**config.mk**
```make
export PLATFORM = ihp-sg13g2
export DESIGN_NAME = alu_sequencer_flat
export DESIGN_NICKNAME = d
export VERILOG_FILES = /design/src/rtl/alu_sequencer_if.sv /design/src/rtl/alu_sequencer.sv /design/src/flat_wrapper.sv
export SDC_FILE = /design/constraint.sdc
export NUM_CORES = 1
export LEC_CHECK = 0
export BUFFER_PORTS_ARGS = -buffer_cell sg13g2_buf_4
export CAP_MARGIN = 20
export CORE_MARGIN = 20
export CORE_UTILIZATION = 55
export CTS_CLUSTER_DIAMETER = 120
export CTS_CLUSTER_SIZE = 5
export DETAILED_ROUTE_END_ITERATION = 8
export PLACE_DENSITY = 0.86
export REMOVE_ABC_BUFFERS = 1
export SLEW_MARGIN = 25
export SYNTH_ARGS = -nofsm -noshare
export SYNTH_HDL_FRONTEND = slang
export SYNTH_SLANG_ARGS = --single-unit
```
**constraint.sdc**
```tcl
create_clock -name clk -period 1.3 [get_ports clk]
set_input_delay 0.065 -clock clk [delete_from_list [all_inputs] [get_ports clk]]
set_output_delay 0.065 -clock clk [all_outputs]
set_load 0.1 [all_outputs]
```
**src/rtl/alu_sequencer_if.sv**
```systemverilog
// Handshake and ALU-facing bus of the ALU sequencer: instruction channel,
// direct register load, ALU operand/result wires and the result channel.
interface alu_sequencer_if;
    logic        instr_valid;
    logic        instr_ready;
    logic [7:0]  instr;
    logic        ld_en;
    logic [1:0]  ld_addr;
    logic [15:0] ld_data;
    logic [15:0] alu_a;
    logic [15:0] alu_b;
    logic [1:0]  alu_op;
    logic [15:0] alu_rout;
    logic        res_valid;
    logic        res_ready;
    logic [15:0] res_data;
    logic        res_zero;
    logic [15:0] op_count;

    // Sequencer side: consumes instructions and loads, produces ALU inputs and results.
    modport slave (
        input  instr_valid, instr, ld_en, ld_addr, ld_data, alu_rout, res_ready,
        output instr_ready, alu_a, alu_b, alu_op, res_valid, res_data, res_zero, op_count
    );

    // Environment side: issues instructions, models the ALU, consumes results.
    modport master (
        output instr_valid, instr, ld_en, ld_addr, ld_data, alu_rout, res_ready,
        input  instr_ready, alu_a, alu_b, alu_op, res_valid, res_data, res_zero, op_count
    );
endinterface

```
**src/rtl/alu_sequencer.sv**
```systemverilog
// Control stage for the 16-bit ALU: 4x16 register file, registered operand
// drive, one-cycle execute, and a held result with valid/ready handshake.
module alu_sequencer (
    input  logic           clk,
    input  logic           rst_n,
    alu_sequencer_if.slave bus
);

    typedef enum logic [1:0] {
        IDLE = 2'b00,
        EXEC = 2'b01,
        DONE = 2'b10
    } state_t;

    state_t      state_r;
    state_t      state_s;
    logic        accept_s;
    logic        exec_s;
    logic        consume_s;

    logic [1:0]  op_f_s;
    logic [1:0]  rd_f_s;
    logic [1:0]  rs_f_s;
    logic [1:0]  rt_f_s;

    logic [15:0] rf_r [4];
    logic [3:0]  wb_sel_s;
    logic [3:0]  ld_sel_s;

    logic [15:0] alu_a_r;
    logic [15:0] alu_b_r;
    logic [1:0]  alu_op_r;
    logic [1:0]  rd_r;

    logic        res_valid_r;
    logic [15:0] res_data_r;
    logic        res_zero_r;
    logic [15:0] op_count_r;

    function automatic logic is_zero16(input logic [15:0] v);
        return (v == 16'h0000);
    endfunction

    // Split the instruction word into its fields.
    always_comb begin
        op_f_s = bus.instr[7:6];
        rd_f_s = bus.instr[5:4];
        rs_f_s = bus.instr[3:2];
        rt_f_s = bus.instr[1:0];
    end

    // Next-state and per-state control strobes.
    always_comb begin
        state_s   = state_r;
        accept_s  = 1'b0;
        exec_s    = 1'b0;
        consume_s = 1'b0;
        case (state_r)
            IDLE: begin
                if (bus.instr_valid) begin
                    accept_s = 1'b1;
                    state_s  = EXEC;
                end else begin
                    state_s  = IDLE;
                end
            end
            EXEC: begin
                exec_s  = 1'b1;
                state_s = DONE;
            end
            DONE: begin
                if (bus.res_ready) begin
                    consume_s = 1'b1;
                    state_s   = IDLE;
                end else begin
                    state_s   = DONE;
                end
            end
            default: begin
                state_s = IDLE;
            end
        endcase
    end

    // State register.
    always_ff @(posedge clk or negedge rst_n) begin
        if (!rst_n) begin
            state_r <= IDLE;
        end else begin
            state_r <= state_s;
        end
    end

    // Register-file write selects; a writeback masks a load to the same register.
    always_comb begin
        wb_sel_s = 4'b0000;
        ld_sel_s = 4'b0000;
        if (exec_s) begin
            wb_sel_s[rd_r] = 1'b1;
        end else begin
            wb_sel_s = 4'b0000;
        end
        if (bus.ld_en) begin
            ld_sel_s[bus.ld_addr] = 1'b1;
        end else begin
            ld_sel_s = 4'b0000;
        end
        ld_sel_s = ld_sel_s & ~wb_sel_s;
    end

    // Register file storage.
    always_ff @(posedge clk or negedge rst_n) begin
        if (!rst_n) begin
            for (int i = 0; i < 4; i++) begin
                rf_r[i] <= 16'h0000;
            end
        end else begin
            for (int i = 0; i < 4; i++) begin
                if (wb_sel_s[i]) begin
                    rf_r[i] <= bus.alu_rout;
                end else if (ld_sel_s[i]) begin
                    rf_r[i] <= bus.ld_data;
                end
            end
        end
    end

    // Operand capture at accept; values hold until the next accepted instruction.
    always_ff @(posedge clk or negedge rst_n) begin
        if (!rst_n) begin
            alu_a_r  <= 16'h0000;
            alu_b_r  <= 16'h0000;
            alu_op_r <= 2'b00;
            rd_r     <= 2'b00;
        end else if (accept_s) begin
            alu_a_r  <= rf_r[rs_f_s];
            alu_b_r  <= rf_r[rt_f_s];
            alu_op_r <= op_f_s;
            rd_r     <= rd_f_s;
        end
    end

    // Result capture, result handshake and completed-operation counter.
    always_ff @(posedge clk or negedge rst_n) begin
        if (!rst_n) begin
            res_valid_r <= 1'b0;
            res_data_r  <= 16'h0000;
            res_zero_r  <= 1'b0;
            op_count_r  <= 16'h0000;
        end else begin
            if (exec_s) begin
                res_valid_r <= 1'b1;
                res_data_r  <= bus.alu_rout;
                res_zero_r  <= is_zero16(bus.alu_rout);
            end else if (consume_s) begin
                res_valid_r <= 1'b0;
            end
            if (consume_s) begin
                op_count_r <= op_count_r + 16'h0001;
            end
        end
    end

    assign bus.instr_ready = (state_r == IDLE);
    assign bus.alu_a       = alu_a_r;
    assign bus.alu_b       = alu_b_r;
    assign bus.alu_op      = alu_op_r;
    assign bus.res_valid   = res_valid_r;
    assign bus.res_data    = res_data_r;
    assign bus.res_zero    = res_zero_r;
    assign bus.op_count    = op_count_r;

endmodule
```
**src/flat_wrapper.sv**
```systemverilog
// flat-port wrapper written by rule: the top's interface ports become plain ports
module alu_sequencer_flat 
  (clk, rst_n, bus_instr_valid, bus_instr, bus_ld_en, bus_ld_addr, bus_ld_data, bus_alu_rout, bus_res_ready, bus_instr_ready, bus_alu_a, bus_alu_b, bus_alu_op, bus_res_valid, bus_res_data, bus_res_zero, bus_op_count);
  alu_sequencer_if bus_i ();
  input  logic clk;
  input  logic rst_n;
  input wire logic [$bits(bus_i.instr_valid)-1:0] bus_instr_valid;
  input wire logic [$bits(bus_i.instr)-1:0] bus_instr;
  input wire logic [$bits(bus_i.ld_en)-1:0] bus_ld_en;
  input wire logic [$bits(bus_i.ld_addr)-1:0] bus_ld_addr;
  input wire logic [$bits(bus_i.ld_data)-1:0] bus_ld_data;
  input wire logic [$bits(bus_i.alu_rout)-1:0] bus_alu_rout;
  input wire logic [$bits(bus_i.res_ready)-1:0] bus_res_ready;
  output wire logic [$bits(bus_i.instr_ready)-1:0] bus_instr_ready;
  output wire logic [$bits(bus_i.alu_a)-1:0] bus_alu_a;
  output wire logic [$bits(bus_i.alu_b)-1:0] bus_alu_b;
  output wire logic [$bits(bus_i.alu_op)-1:0] bus_alu_op;
  output wire logic [$bits(bus_i.res_valid)-1:0] bus_res_valid;
  output wire logic [$bits(bus_i.res_data)-1:0] bus_res_data;
  output wire logic [$bits(bus_i.res_zero)-1:0] bus_res_zero;
  output wire logic [$bits(bus_i.op_count)-1:0] bus_op_count;
  assign bus_i.instr_valid = bus_instr_valid;
  assign bus_i.instr = bus_instr;
  assign bus_i.ld_en = bus_ld_en;
  assign bus_i.ld_addr = bus_ld_addr;
  assign bus_i.ld_data = bus_ld_data;
  assign bus_i.alu_rout = bus_alu_rout;
  assign bus_i.res_ready = bus_res_ready;
  assign bus_instr_ready = bus_i.instr_ready;
  assign bus_alu_a = bus_i.alu_a;
  assign bus_alu_b = bus_i.alu_b;
  assign bus_alu_op = bus_i.alu_op;
  assign bus_res_valid = bus_i.res_valid;
  assign bus_res_data = bus_i.res_data;
  assign bus_res_zero = bus_i.res_zero;
  assign bus_op_count = bus_i.op_count;
  alu_sequencer u_core (.clk(clk), .rst_n(rst_n), .bus(bus_i));
endmodule
```
# Word level (Yosys, flattened, before mapping)
# Cells that the tools add are included.
# classes
n_eq_ne	2
reduce_logical	9
mux	30
add_sub_neg	1
bitwise_logic	4
order_cmp	6
# ops
operator	count
16-bit two-way mux	12
16-bit binary-select mux with 2-bit select	2
16-bit by 1-bit adder with 16-bit output, second input constant	1
16-bit zero test	1
1-bit two-way mux	10
2-bit nonzero test	5
4-bit two-way mux	2
3-bit >= comparator, second input constant	2
2-bit by 3-bit less-than comparator with 1-bit output, second input constant	2
2-bit NOT with 3-bit output	2
2-bit case mux with 3 select lines	1
4-bit bitwise AND	1
1-bit demux with 2-bit select	2
2-bit by 1-bit >= comparator with 1-bit output, second input constant	2
4-bit NOT	1
2-bit by 1-bit == test with 1-bit output, second input constant	1
2-bit == test, second input constant	1
1-bit logical AND	2
2-bit zero test	1
2-bit two-way mux	1
# totals
reg_bits	136
word_cells	65
output_inout_bits	69

# Depth between registers and ports, before layout
# Gate-level depths: netlist of run 1.
# depth
ltp_word	9
mapped_depth	7
depth_no_buf	4

# Worst setup path before layout of run 1
# No wires, ideal clock.
# synth_path
kind	register -> register
startpoint	reg u_core.state_r[1]
endpoint	reg u_core.alu_b_r[10] (netlist: u_core.bus.alu_b[10])
setup_ns	0.124
synth_period_minus_slack_ns	1.607
stages_incl_launch_ff	6
n_path_buf	2
path_slack_ns	-0.307
arrival_time_ns	1.483
path_cell_list	dfrbpq_1 > nor2_1 > nand2_1 > buf_2 > buf_1 > mux2_1
# synth_between
elab_chain_cells	2
# synth_rtl
item	line_no	source
from (decl)	alu_sequencer.sv:15	state_t state_r;
from (signal assigned)	alu_sequencer.sv:90	state_r <= state_s;
2-bit zero test	n/a	
net bus_instr_ready	flat_wrapper.sv:14	output wire logic [$bits(bus_i.instr_ready)-1:0] bus_instr_ready;
1-bit two-way mux	alu_sequencer.sv:58	case (state_r)
to (signal assigned)	alu_sequencer.sv:137	alu_b_r <= rf_r[rt_f_s];
to (decl)	alu_sequencer.sv:31	logic [15:0] alu_b_r;
# The timed path passes the listed nets, and every way through them passes these cells.
# A chain may end at the register's enable or synchronous reset.

# Worst setup path in the final report of run 1
# layout_path
startpoint	reg u_core.op_count_r[0] (netlist: u_core.bus.op_count[0])
endpoint	reg u_core.op_count_r[11] (netlist: u_core.bus.op_count[11])
# layout_between
elab_chain_cells	1
# layout_rtl
item	line_no	source
from (decl)	alu_sequencer.sv:38	logic [15:0] op_count_r;
from (signal assigned)	alu_sequencer.sv:159	op_count_r <= op_count_r + 16'h0001;
16-bit by 1-bit adder with 16-bit output	alu_sequencer.sv:159	
# Every way passes these cells.

==> qor.txt, run 1 <==
Die Y-Extent: 189 µm
CTS tree: built
Worst-path clk slew: 0.03 ns
Detailed-route DRC error count: 0
H-Tree Depth: 5
Worst-path cell chain: nand3_1 > nor4_2 > nand3_1 > xnor2_1
Full die area: 35,700 µm²
Critical path launch point type: flop
Filler instances: 708
Routed wire length: 29.0 mm
Area post-placement: 14,200 µm²
Slowest CP cell: nor4_2
Synthesis-stage register bit count: 136
Design area: 16,400 µm²
Most used cell, CP: nand3_1
Mapped Cells: 556
Clk sinks: 136
Xor and xnor area share after synthesis: 0.0190
Area Overhead vs Synth: 34.1%
Post-DP HPWL: 20.2 mm
Vias in the first global route: 5,607
Vias: 5,608
RePlAce Congestion: 0.508
Setup-failing EPs final: 0
Cell family with most CP delay: simple AND/OR/NAND/NOR gates
Worst Path Buf+Inv: 0
Critical Path Fanout Max: 6
Global Route Usage Sum: 0.107
Routed Metal2 length: 15.5 mm
Slew at the pin closest to its max-slew limit: 0.354 ns
Main combinational cell family by area after synthesis: multiplexers
HP Class: input port to flop
# placed instances: 709
PwrDens: 1330 nW/µm²
CTS max path bufs: 3
Area fraction in compound gates after synthesis: 0.0740
Average cell area after synthesis: 21.9 µm²
Metal4 Usage GRT: 0.00609
Final hold vios: 0
Min cycle time layout: 1.22 ns
Metal3 capacity usage during global routing: 0.150
CP endpoint kind: flop
Largest stage delay, worst path: 0.33 ns
Num CTS Buffers: 49
IO Pins: 116
Fin cells: 805
Post-synthesis mux area share: 0.225
Row count: 38
Final Max Slew Viols: 0
Clk_skew: 0.00704 ns
Drt first pass iters: 5
Starting Density: 0.572
Initial DRC count: 318
Leakage: 492 nW
Initial antenna violation count: 0
Fin nets: 846
RSZ-0062 raised after global routing: no
ANT nets after route: 0
Metal4 Routed Length: 2.05 mm
Post-CTS Setup Repair Bufs: 0
Worst skew pair latency: 0.37 ns
Routed len/inst: 36.0 µm
Worst Path Required: 1.54 ns
Post-CTS Resized: 0
Root buf cell: buf_8
Share of layout cells above drive strength 1: 0.236
Post-Synthesis Cell Area: 12,200 µm²
Die X: 189 µm
Metal3 routed WL: 11.3 mm
Core area: 21,300 µm²
Port Buffer Count: 115
Seq/Total Area, Yosys: 0.546
FMAX: 822 MHz
Arr. time, crit path: 1.46 ns
Fin crit share: 0.935
Failing checks: fanout limit
Distinct cells, synth: 28
Largest net degree at the start of global routing: 17
Yosys warns: 1
Status: finished, violations left
Simple-gate portion of the synthesized area: 0.104
Most crowded layer after global routing: Metal2
Ant. Diodes: 0
Slew headroom: 0.859
CTS Hold Buffers Added: 39
GR Util Metal2: 0.291
Critical setup path kind: flop to flop
Tap Cells: 0
First-pass GRT wire length: 43.5 mm
Post-synth top flop: dfrbpq_1
Remaining global-route overflow: 0
Pins over their fanout limit: 1
Max-capacitance violation count: 0
Maximum VDD drop: 0.00978 V
Vias per cell: 6.97
[through the flow]
| stage | util | power, mW | worst slack (ns) | hold slack [ns] | TNS (ns) |
|---|---|---|---|---|---|
| after global routing | 0.768 | 22.3 | 0.0408 | 0.0324 | 0 |
| after CTS | 0.768 | 21.6 | 0.132 | 0.0122 | 0 |
| final | 0.768 | 21.7 | 0.0840 | 0.0457 | 0 |
| after detailed placement | 0.665 | 16.2 | 0.157 | 0.253 | 0 |
| after global placement | 0.665 | 16.0 | 0.223 | 0.246 | 0 |
| after floorplan | - | 14.1 | -1.09 | 0.146 | -59.07 |
[routing by layer]
metal | up-vias | share of wire
Metal2 | 2648 | 0.53
Metal1 | 2636 | -
Metal3 | 317 | 0.39
Metal5 | - | 0.0033
Metal4 | 7 | 0.071
[logic make-up (layout without fill, tap and decap cells)]
logic type,after synthesis,in the layout
buffers and inverters,46,295
AND/OR/NAND/NOR,143,143
flip-flops,136,136
multiplexers,116,116
XOR/XNOR,16,16
AO/OA/AOI/OAI,99,99
[final timing paths]
check                                              startpoint                                  end  slack (ns)  cells past startpoint
setup reg to reg           u_core.bus.op_count[0]$_DFFE_PN0P_  u_core.bus.op_count[11]$_DFFE_PN0P_        0.08                      4
setup / recovery           u_core.bus.op_count[0]$_DFFE_PN0P_  u_core.bus.op_count[11]$_DFFE_PN0P_        0.08                      4
hold / removal                                 bus_ld_addr[0]          u_core.rf_r[26]$_DFFE_PN0P_        0.05                      4
hold reg to reg            u_core.bus.op_count[9]$_DFFE_PN0P_   u_core.bus.op_count[9]$_DFFE_PN0P_        0.30                      1
min in group asynchronous                               rst_n   u_core.bus.op_count[3]$_DFFE_PN0P_        0.28                      2
max in group asynchronous                               rst_n     u_core.bus.alu_b[13]$_DFFE_PN0P_        0.51                      5
[synth_stat cells (2+ instances only)]
master,n,area [µm²]
xor2_1,5,72.6
nand2_1,58,421
nor4_2,2,43.5
buf_2,22,200
dfrbpq_1,136,6660
nand3b_1,3,38.1
a21oi_1,48,435
mux4_1,32,1220
nor3_1,3,27.2
o21ai_1,50,454
nand4_1,2,21.8
buf_1,18,131
inv_1,4,21.8
and3_1,4,50.8
nor2b_1,3,27.2
and2_1,50,454
nand2b_1,2,18.1
nand3_1,6,54.4
mux2_1,84,1520
nor2_1,3,21.8
xnor2_1,11,160
nor4_1,4,43.5
[layout by cell type (no fill, tap or decap), drive strengths merged, types with 2 or more instances in the layout]
master / n
nand3: 6
nor3: 4
dlygate4sd3: 39
mux4: 32
dfrbpq: 136
xor2: 5
nand2: 58
mux2: 84
a21oi: 48
nand4: 2
nand3b: 3
buf: 244
xnor2: 11
and2: 50
nor2b: 3
nor2: 4
and3: 4
nor4: 6
o21ai: 50
inv: 12
nand2b: 2
[power by group]
| group | switching [mW] | total (mW) | internal (mW) |
|---|---|---|---|
| registers | 0.938 | 9.22 | 8.28 |
| logic | 4.45 | 7.24 | 2.79 |
| clock network | 1.56 | 5.22 | 3.66 |
| total | 6.94 | 21.7 | 14.7 |
[state kept, by name, indices dropped and copies added, names as in the netlist]
signal	flops
u_core.bus.res_zero	1
u_core.state_r	2
u_core.bus.alu_a	16
u_core.bus.res_data	16
u_core.rf_r	64
u_core.bus.op_count	16
u_core.rd_r	2
u_core.bus.alu_b	16
u_core.bus.alu_op	2
u_core.bus.res_valid	1
[layout make-up]
class | count | area [µm²] | share of cell area
sequential | 136 | 6660 | 0.407
clock buffer | 49 | 1500 | 0.0920
timing repair buffer | 234 | 2980 | 0.182
multi-input combinational | 374 | 5140 | 0.314
clock inverter | 8 | 43.5 | 0.00266
inverter | 4 | 21.8 | 0.00133
[worst min-delay path, delay by kind of cell]
| kind | cells | cell delay [ns] |
|---|---|---|
| buffers and inverters | 1 | 0.09 |
| AO/OA/AOI/OAI | 2 | 0.14 |
| AND/OR/NAND/NOR | 1 | 0.08 |
(Power assumes the default switching activity.)
==> run 2, diff against run 1 <==
Settings changed: CORE_UTILIZATION 55 to 61, PLACE_DENSITY 0.86 to 0.93.
Clock period 1.3 ns to 1.4 ns, I/O delays scaled along.
==> run 2 against run 1 <==
  * The run still ends with fanout limit unresolved
  * Core utilization increased by 8.4 points
  * Maximum frequency is 12% lower
  * Sequential power decreased by 5.9%
  * Critical path depth unchanged
  * Register-to-register slack worse by 0.06 ns
  * Clock power shrank 5.0%
  * Via count grew 10%
  * First-iteration DRC count grew 89%
  * Total power is 4.9% lower
  * Clock skew increased by 0.0063 ns
  * Largest power group unchanged
==> qor.txt, run 2 (synthesis results as in run 1) <==
Commonest non-fill, non-tap cell in the layout: dfrbpq_1
Worst Hold End: u_core.bus.alu_b[12]$_DFFE_PN0P_
Initial antenna violation count: 0 (unchanged)
Worst hold path startpoint: bus_instr[1]
R2R Setup Slk: 0.02 ns (-0.06 ns)
Hold_ws: 0.0247 ns (-0.0210 ns)
Share of layout cells above drive strength 1: 0.233 (-0.00286)
Max-capacitance violation count: 0 (unchanged)
FMAX: 725 MHz (-12%)
Worst Path Buf+Inv: 0 (unchanged)
Worst-path clk slew: 0.03 ns (about the same)
HP Class: input port to flop
Largest net degree at the start of global routing: 17 (unchanged)
Gate power share: 0.338 (+0.004)
Detailed-route DRC error count: 0 (unchanged)
ANT nets after route: 0 (unchanged)
Row count: 36 (-5.3%)
H-Tree Depth: 5 (unchanged)
Fin cells: 802 (-0.37%)
Remaining global-route overflow: 0 (unchanged)
Vias: 6,185 (+10%)
Fin nets: 843 (-0.35%)
Slew headroom: 0.853 (-0.00568)
Metal4 Usage GRT: 0.0207 (+0.0147)
Num CTS Buffers: 49 (unchanged)
Critical setup path kind: flop to flop
TNS Setup: 0 ns (unchanged)
Most crowded layer after global routing: Metal2
Tap Cells: 0 (unchanged)
Final hold vios: 0 (unchanged)
Cell family with most CP delay: simple AND/OR/NAND/NOR gates
Design area: 16,400 µm² (unchanged)
Sw frac: 0.335 (+0.0147)
Routed wire length: 34.6 mm (+19%)
Clk sinks: 136 (unchanged)
Worst-path cell chain: nand3b_1 > nor4_2 > nand3_1 > xnor2_1
Drt first pass iters: 4 (-1)
RR Startpoint: u_core.state_r[1]$_DFF_PN0_
Leakage: 375 nW (-24%)
P_int: 13.7 mW (-7.0%)
Metal3 capacity usage during global routing: 0.188 (+0.0376)
First-pass GRT wire length: 51.4 mm (+18%)
Core area: 19,200 µm² (-9.9%)
Die X: 181 µm (-4.0%)
Final Max Slew Viols: 0 (unchanged)
P_sw: 6.90 mW (-0.57%)
Worst r2r dst: u_core.bus.op_count[9]$_DFFE_PN0P_
Clk_skew: 0.0134 ns (+0.00632 ns)
Routed len/inst: 43.1 µm (+20%)
Port Buffer Count: 115 (unchanged)
# placed instances: 703 (-0.85%)
Critical Path Fanout Max: 6 (unchanged)
Worst skew pair latency: 0.38 ns (about the same)
Full die area: 32,900 µm² (-7.8%)
Area post-placement: 14,100 µm² (-0.32%)
Worst hold stages: 3 (-1)
Setup-failing EPs final: 0 (unchanged)
Global Route Usage Sum: 0.141 (+0.0335)
Critical path launch point type: flop
Vias in the first global route: 6,131 (+9.3%)
IO Pins: 116 (unchanged)
PwrDens: 1260 nW/µm² (-4.9%)
Vias per cell: 7.71 (+11%)
Maximum VDD drop: 0.0137 V (+40%)
CTS tree: built
Ant. Diodes: 0 (unchanged)
Min cycle time layout: 1.38 ns (+0.163 ns)
Max FFs per register: 64 (unchanged)
RSZ-0062 raised after global routing: no
Slew at the pin closest to its max-slew limit: 0.368 ns (+0.0142 ns)
Slowest CP cell: nor4_2
Final Core Density: 0.852 (+0.0840)
Worst Path Required: 1.65 ns (+0.11 ns)
Post-DP HPWL: 20.7 mm (+2.4%)
Largest reg by FF count: u_core.rf_r
Initial DRC count: 601 (+89%)
Filler instances: 473 (-33%)
Root buf cell: buf_8
Commonest cells after routing, fill and taps aside: 136 x dfrbpq_1, 116 x buf_4, 84 x mux2_1
Status: finished, violations left
CTS max path bufs: 3 (unchanged)
Clk pwr share: 0.241 (about the same)
Sequential share of power: 0.422 (-0.003)
RePlAce Congestion: 0.521 (+2.6%)
Failing checks: fanout limit
Crit. Startpoint: u_core.state_r[1]$_DFF_PN0_
Reg2reg path depth: 4 (unchanged)
Area Overhead vs Synth: 34.1% (unchanged)
Starting Density: 0.635 (+0.0626)
CP endpoint kind: flop
Fin crit share: 0.985 (+0.0500)
GR Util Metal2: 0.382 (+0.0908)
Pins over their fanout limit: 1 (unchanged)
Die Y-Extent: 181 µm (-4.0%)
Largest stage delay, worst path: 0.36 ns (+0.03 ns)
Arr. time, crit path: 1.63 ns (+0.17 ns)
## run 2: repair_timing
action / 4_1_cts / 5_1_grt
setup endpoints to repair: 0 / 4
resized for setup: 0 / 4
setup buffers: 0 / 1
endpoints found under the hold margin: 91 / 0
hold buffers: 41 / 0
## run 2: worst register-to-register path: stages, from the launching register on
cell,delay [ns]
dfrbpq_1,0.25
nand3b_1,0.30
nor4_2,0.36
nand3_1,0.20
xnor2_1,0.15
## run 2: how the worst max path moves through the flow
| stage | to | slack [ns] | depth (start not counted) |
|---|---|---|---|
| global route | u_core.rf_r[37]$_DFFE_PN0P_ | 0.01 | 5 |
| floorplan | u_core.bus.alu_a[0]$_DFFE_PN0P_ | -0.99 | 3 |
| detailed placement | u_core.bus.op_count[9]$_DFFE_PN0P_ | 0.16 | 4 |
| finish | u_core.bus.op_count[9]$_DFFE_PN0P_ | 0.02 | 4 |
| global placement | u_core.rf_r[53]$_DFFE_PN0P_ | 0.28 | 6 |
| CTS | u_core.rf_r[24]$_DFFE_PN0P_ | 0.03 | 6 |
## run 2: layer usage
metal	up-vias	routed length (µm)
Metal5	-	49
Metal4	10	3550
Metal3	477	13200
Metal2	3077	17800
Metal1	2621	-
## run 2: layout make-up
class | instances | area (µm²) | share of cell area
Clock buffer | 49 | 1500 | 0.0920
Clock inverter | 8 | 43.5 | 0.00266
Inverter | 4 | 21.8 | 0.00133
Multi-Input combinational cell | 374 | 5150 | 0.315
Sequential cell | 136 | 6660 | 0.407
Timing Repair Buffer | 231 | 2980 | 0.182
## run 2: power groups by stage
stage	clock, mW	combinational, mW	sequential (mW)
after floorplan	0	2.26	10.8
after global placement	0	6.42	8.42
after detailed placement	0	6.56	8.55
after CTS	4.88	6.81	8.58
after global routing	5.13	7.21	8.78
final	4.96	6.96	8.68
## run 2: through the flow
stage	setup slack, ns	power, mW
after floorplan	-0.985	13.1
after global placement	0.277	14.8
after detailed placement	0.165	15.1
after CTS	0.0303	20.3
after global routing	0.0104	21.1
final	0.0205	20.6
==> run 3, diff against run 2 <==
Settings changed: CORE_UTILIZATION 61 to 55, PLACE_DENSITY 0.93 to 0.76.
==> run 3 against run 2 <==
  * The run still ends with fanout limit unresolved
  * Design area rose by 0.30%
  * Combinational power is 3.9% lower
  * Largest power group unchanged
  * Sequential power fell by 2%
  * Hold slack better by 0.027 ns
  * Via count down 15%
  * Maximum frequency up 4.3%
  * Die area grew 8.5%
  * Largest cell class unchanged
  * Wire length fell by 21%
  * Clock power shrank 3%
  * First-iteration DRC count is 58% lower
==> qor.txt, run 3 (synthesis results as in run 1) <==
Starting Density: 0.572 (-0.0626)
Worst skew pair latency: 0.37 ns (about the same)
Metal3 routed WL: 11.3 mm (-14%)
Gate power share: 0.334 (-0.004)
CTS max path bufs: 3 (unchanged)
Max-capacitance violation count: 0 (unchanged)
ANT nets after route: 0 (unchanged)
Largest reg by FF count: u_core.rf_r
Area Overhead vs Synth: 34.5%
Full die area: 35,700 µm² (+8.5%)
Clk_skew: 0.00510 ns (-0.00827 ns)
Vias: 5,230 (-15%)
Critical path launch point type: flop
Final worst slack: 0.0778 ns (+0.0574 ns)
Die Y-Extent: 189 µm (+4.1%)
Commonest cells after routing, fill and taps aside: 136 x dfrbpq_1, 116 x buf_4, 84 x mux2_1
Arr. time, crit path: 1.57 ns (-0.06 ns)
Commonest non-fill, non-tap cell in the layout: dfrbpq_1
Failing checks: fanout limit
RSZ-0062 raised after global routing: no
Initial antenna violation count: 0 (unchanged)
Area post-placement: 14,200 µm² (+0.21%)
Pins over their fanout limit: 1 (unchanged)
Row count: 38 (+5.6%)
Core area: 21,300 µm² (+11%)
Design area: 16,400 µm² (+0.30%)
Fin nets: 853 (+1.2%)
Post-DP HPWL: 19.8 mm (-4.2%)
Routed len/inst: 33.5 µm (-22%)
Leakage: 472 nW (+26%)
Critical Path Fanout Max: 8 (+2)
Metal4 Routed Length: 697 µm (-80%)
Routed wire length: 27.2 mm (-21%)
Sequential share of power: 0.425 (+0.003)
HP Class: input port to flop
Remaining global-route overflow: 0 (unchanged)
IO Pins: 116 (unchanged)
Slew headroom: 0.863 (+0.00947)
Min cycle time layout: 1.32 ns (-0.0574 ns)
Post-CTS Setup Repair Bufs: 0 (unchanged)
Setup-failing EPs final: 0 (unchanged)
CTS tree: built
Worst Hold End: u_core.bus.alu_a[7]$_DFFE_PN0P_
Vias in the first global route: 5,503 (-10%)
Drt first pass iters: 4 (unchanged)
Worst hold stages: 3 (unchanged)
Highest routed layer: Metal5
Num CTS Buffers: 49 (unchanged)
P_sw: 6.29 mW (-8.8%)
H-Tree Depth: 5 (unchanged)
Filler instances: 793 (+68%)
Global Route Usage Sum: 0.103 (-0.0381)
R2R Setup Slk: 0.08 ns (+0.06 ns)
Sw frac: 0.314 (-0.0208)
Fin crit share: 0.944 (-0.0410)
Flip-flop and latch area: 6660 µm² (unchanged)
Worst Path Required: 1.65 ns (about the same)
CTS Hold Buffers Added: 43 (+4.9%)
Clk sinks: 136 (unchanged)
P_int: 13.7 mW (+0.24%)
Critical setup path kind: flop to flop
Status: finished, violations left
Share of layout cells above drive strength 1: 0.222 (-0.0115)
Final hold vios: 0 (unchanged)
Tap Cells: 0 (unchanged)
Largest net degree at the start of global routing: 17 (unchanged)
Initial DRC count: 252 (-58%)
Slew at the pin closest to its max-slew limit: 0.345 ns (-0.0237 ns)
CP endpoint kind: flop
RePlAce Congestion: 0.526 (+1.0%)
Post-Place Worst Slack: 0.234 ns (+0.0690 ns)
Vias per cell: 6.44 (-16%)
Root buf cell: buf_8
Die X: 189 µm (+4.1%)
Port Buffer Count: 115 (unchanged)
Max FFs per register: 64 (unchanged)
Maximum VDD drop: 0.0208 V (+52%)
Clk pwr share: 0.241 (about the same)
Routed Metal2 length: 15.2 mm (-15%)
Worst r2r dst: u_core.rf_r[33]$_DFFE_PN0P_
FMAX: 756 MHz (+4.3%)
Worst hold path startpoint: bus_instr[2]
Multi-input logic area: 5140 µm² (-0.11%)
Reg2reg path depth: 6 (+2)
First-pass GRT wire length: 41.6 mm (-19%)
RR Startpoint: u_core.state_r[0]$_DFF_PN0_
Post-CTS Resized: 0 (unchanged)
Worst-path clk slew: 0.03 ns (about the same)
PwrDens: 1220 nW/µm² (-3.1%)
Detailed-route DRC error count: 0 (unchanged)
Ant. Diodes: 0 (unchanged)
Final Max Slew Viols: 0 (unchanged)
run 3: area by class of cell:
type,instances,share of cell area
flip-flops and latches,136,0.406
multi-input cells,374,0.313
repair buffers,241,0.185
clock buffers,49,0.0917
clock inverters,8,0.00265
inverters,4,0.00133
run 3: through the flow:
stage	util	power, mW	setup TNS, ns	std cells	hold slack (ns)
2_1_floorplan	-	13.1	-51.89	514	0.151
3_3_place_gp	0.664	14.9	0	712	0.244
3_5_place_dp	0.664	15.1	0	712	0.248
4_1_cts	0.770	20.1	0	812	0.0337
5_1_grt	0.770	20.7	0	812	0.0272
6_report	0.770	20.0	0	812	0.0519
run 3: per-layer routing:
layer,vias up,global-route usage
Metal1,2643,-
Metal2,2450,0.272
Metal4,6,0.000746
Metal5,-,0
Metal3,131,0.153
run 3: how the worst max path moves through the flow:
stage,startpoint,endpoint,slack (ns)
floorplan,u_core.state_r[1]$_DFF_PN0_,u_core.bus.alu_a[0]$_DFFE_PN0P_,-0.99
global placement,bus_ld_en,u_core.rf_r[63]$_DFFE_PN0P_,0.30
detailed placement,u_core.state_r[0]$_DFF_PN0_,u_core.rf_r[1]$_DFFE_PN0P_,0.23
CTS,u_core.state_r[0]$_DFF_PN0_,u_core.rf_r[33]$_DFFE_PN0P_,0.12
global route,u_core.state_r[0]$_DFF_PN0_,u_core.rf_r[33]$_DFFE_PN0P_,0.02
finish,u_core.state_r[0]$_DFF_PN0_,u_core.rf_r[33]$_DFFE_PN0P_,0.08
run 3: power groups by stage:
| stage | clock network [mW] | registers (mW) | logic, mW |
|---|---|---|---|
| finish | 4.82 | 8.51 | 6.69 |
| floorplan | 0 | 10.8 | 2.26 |
| global placement | 0 | 8.44 | 6.42 |
| global route | 5.03 | 8.65 | 7.03 |
| CTS | 4.83 | 8.50 | 6.73 |
| detailed placement | 0 | 8.52 | 6.53 |
run 3: worst max-delay path, stage by stage (launching register included):
cell and delay (ns):
dfrbpq_1 0.21, nor2b_1 0.17, and3_1 0.22, buf_8 0.11, nand2_1 0.05, o21ai_1 0.05
dlygate4sd3_1 0.39
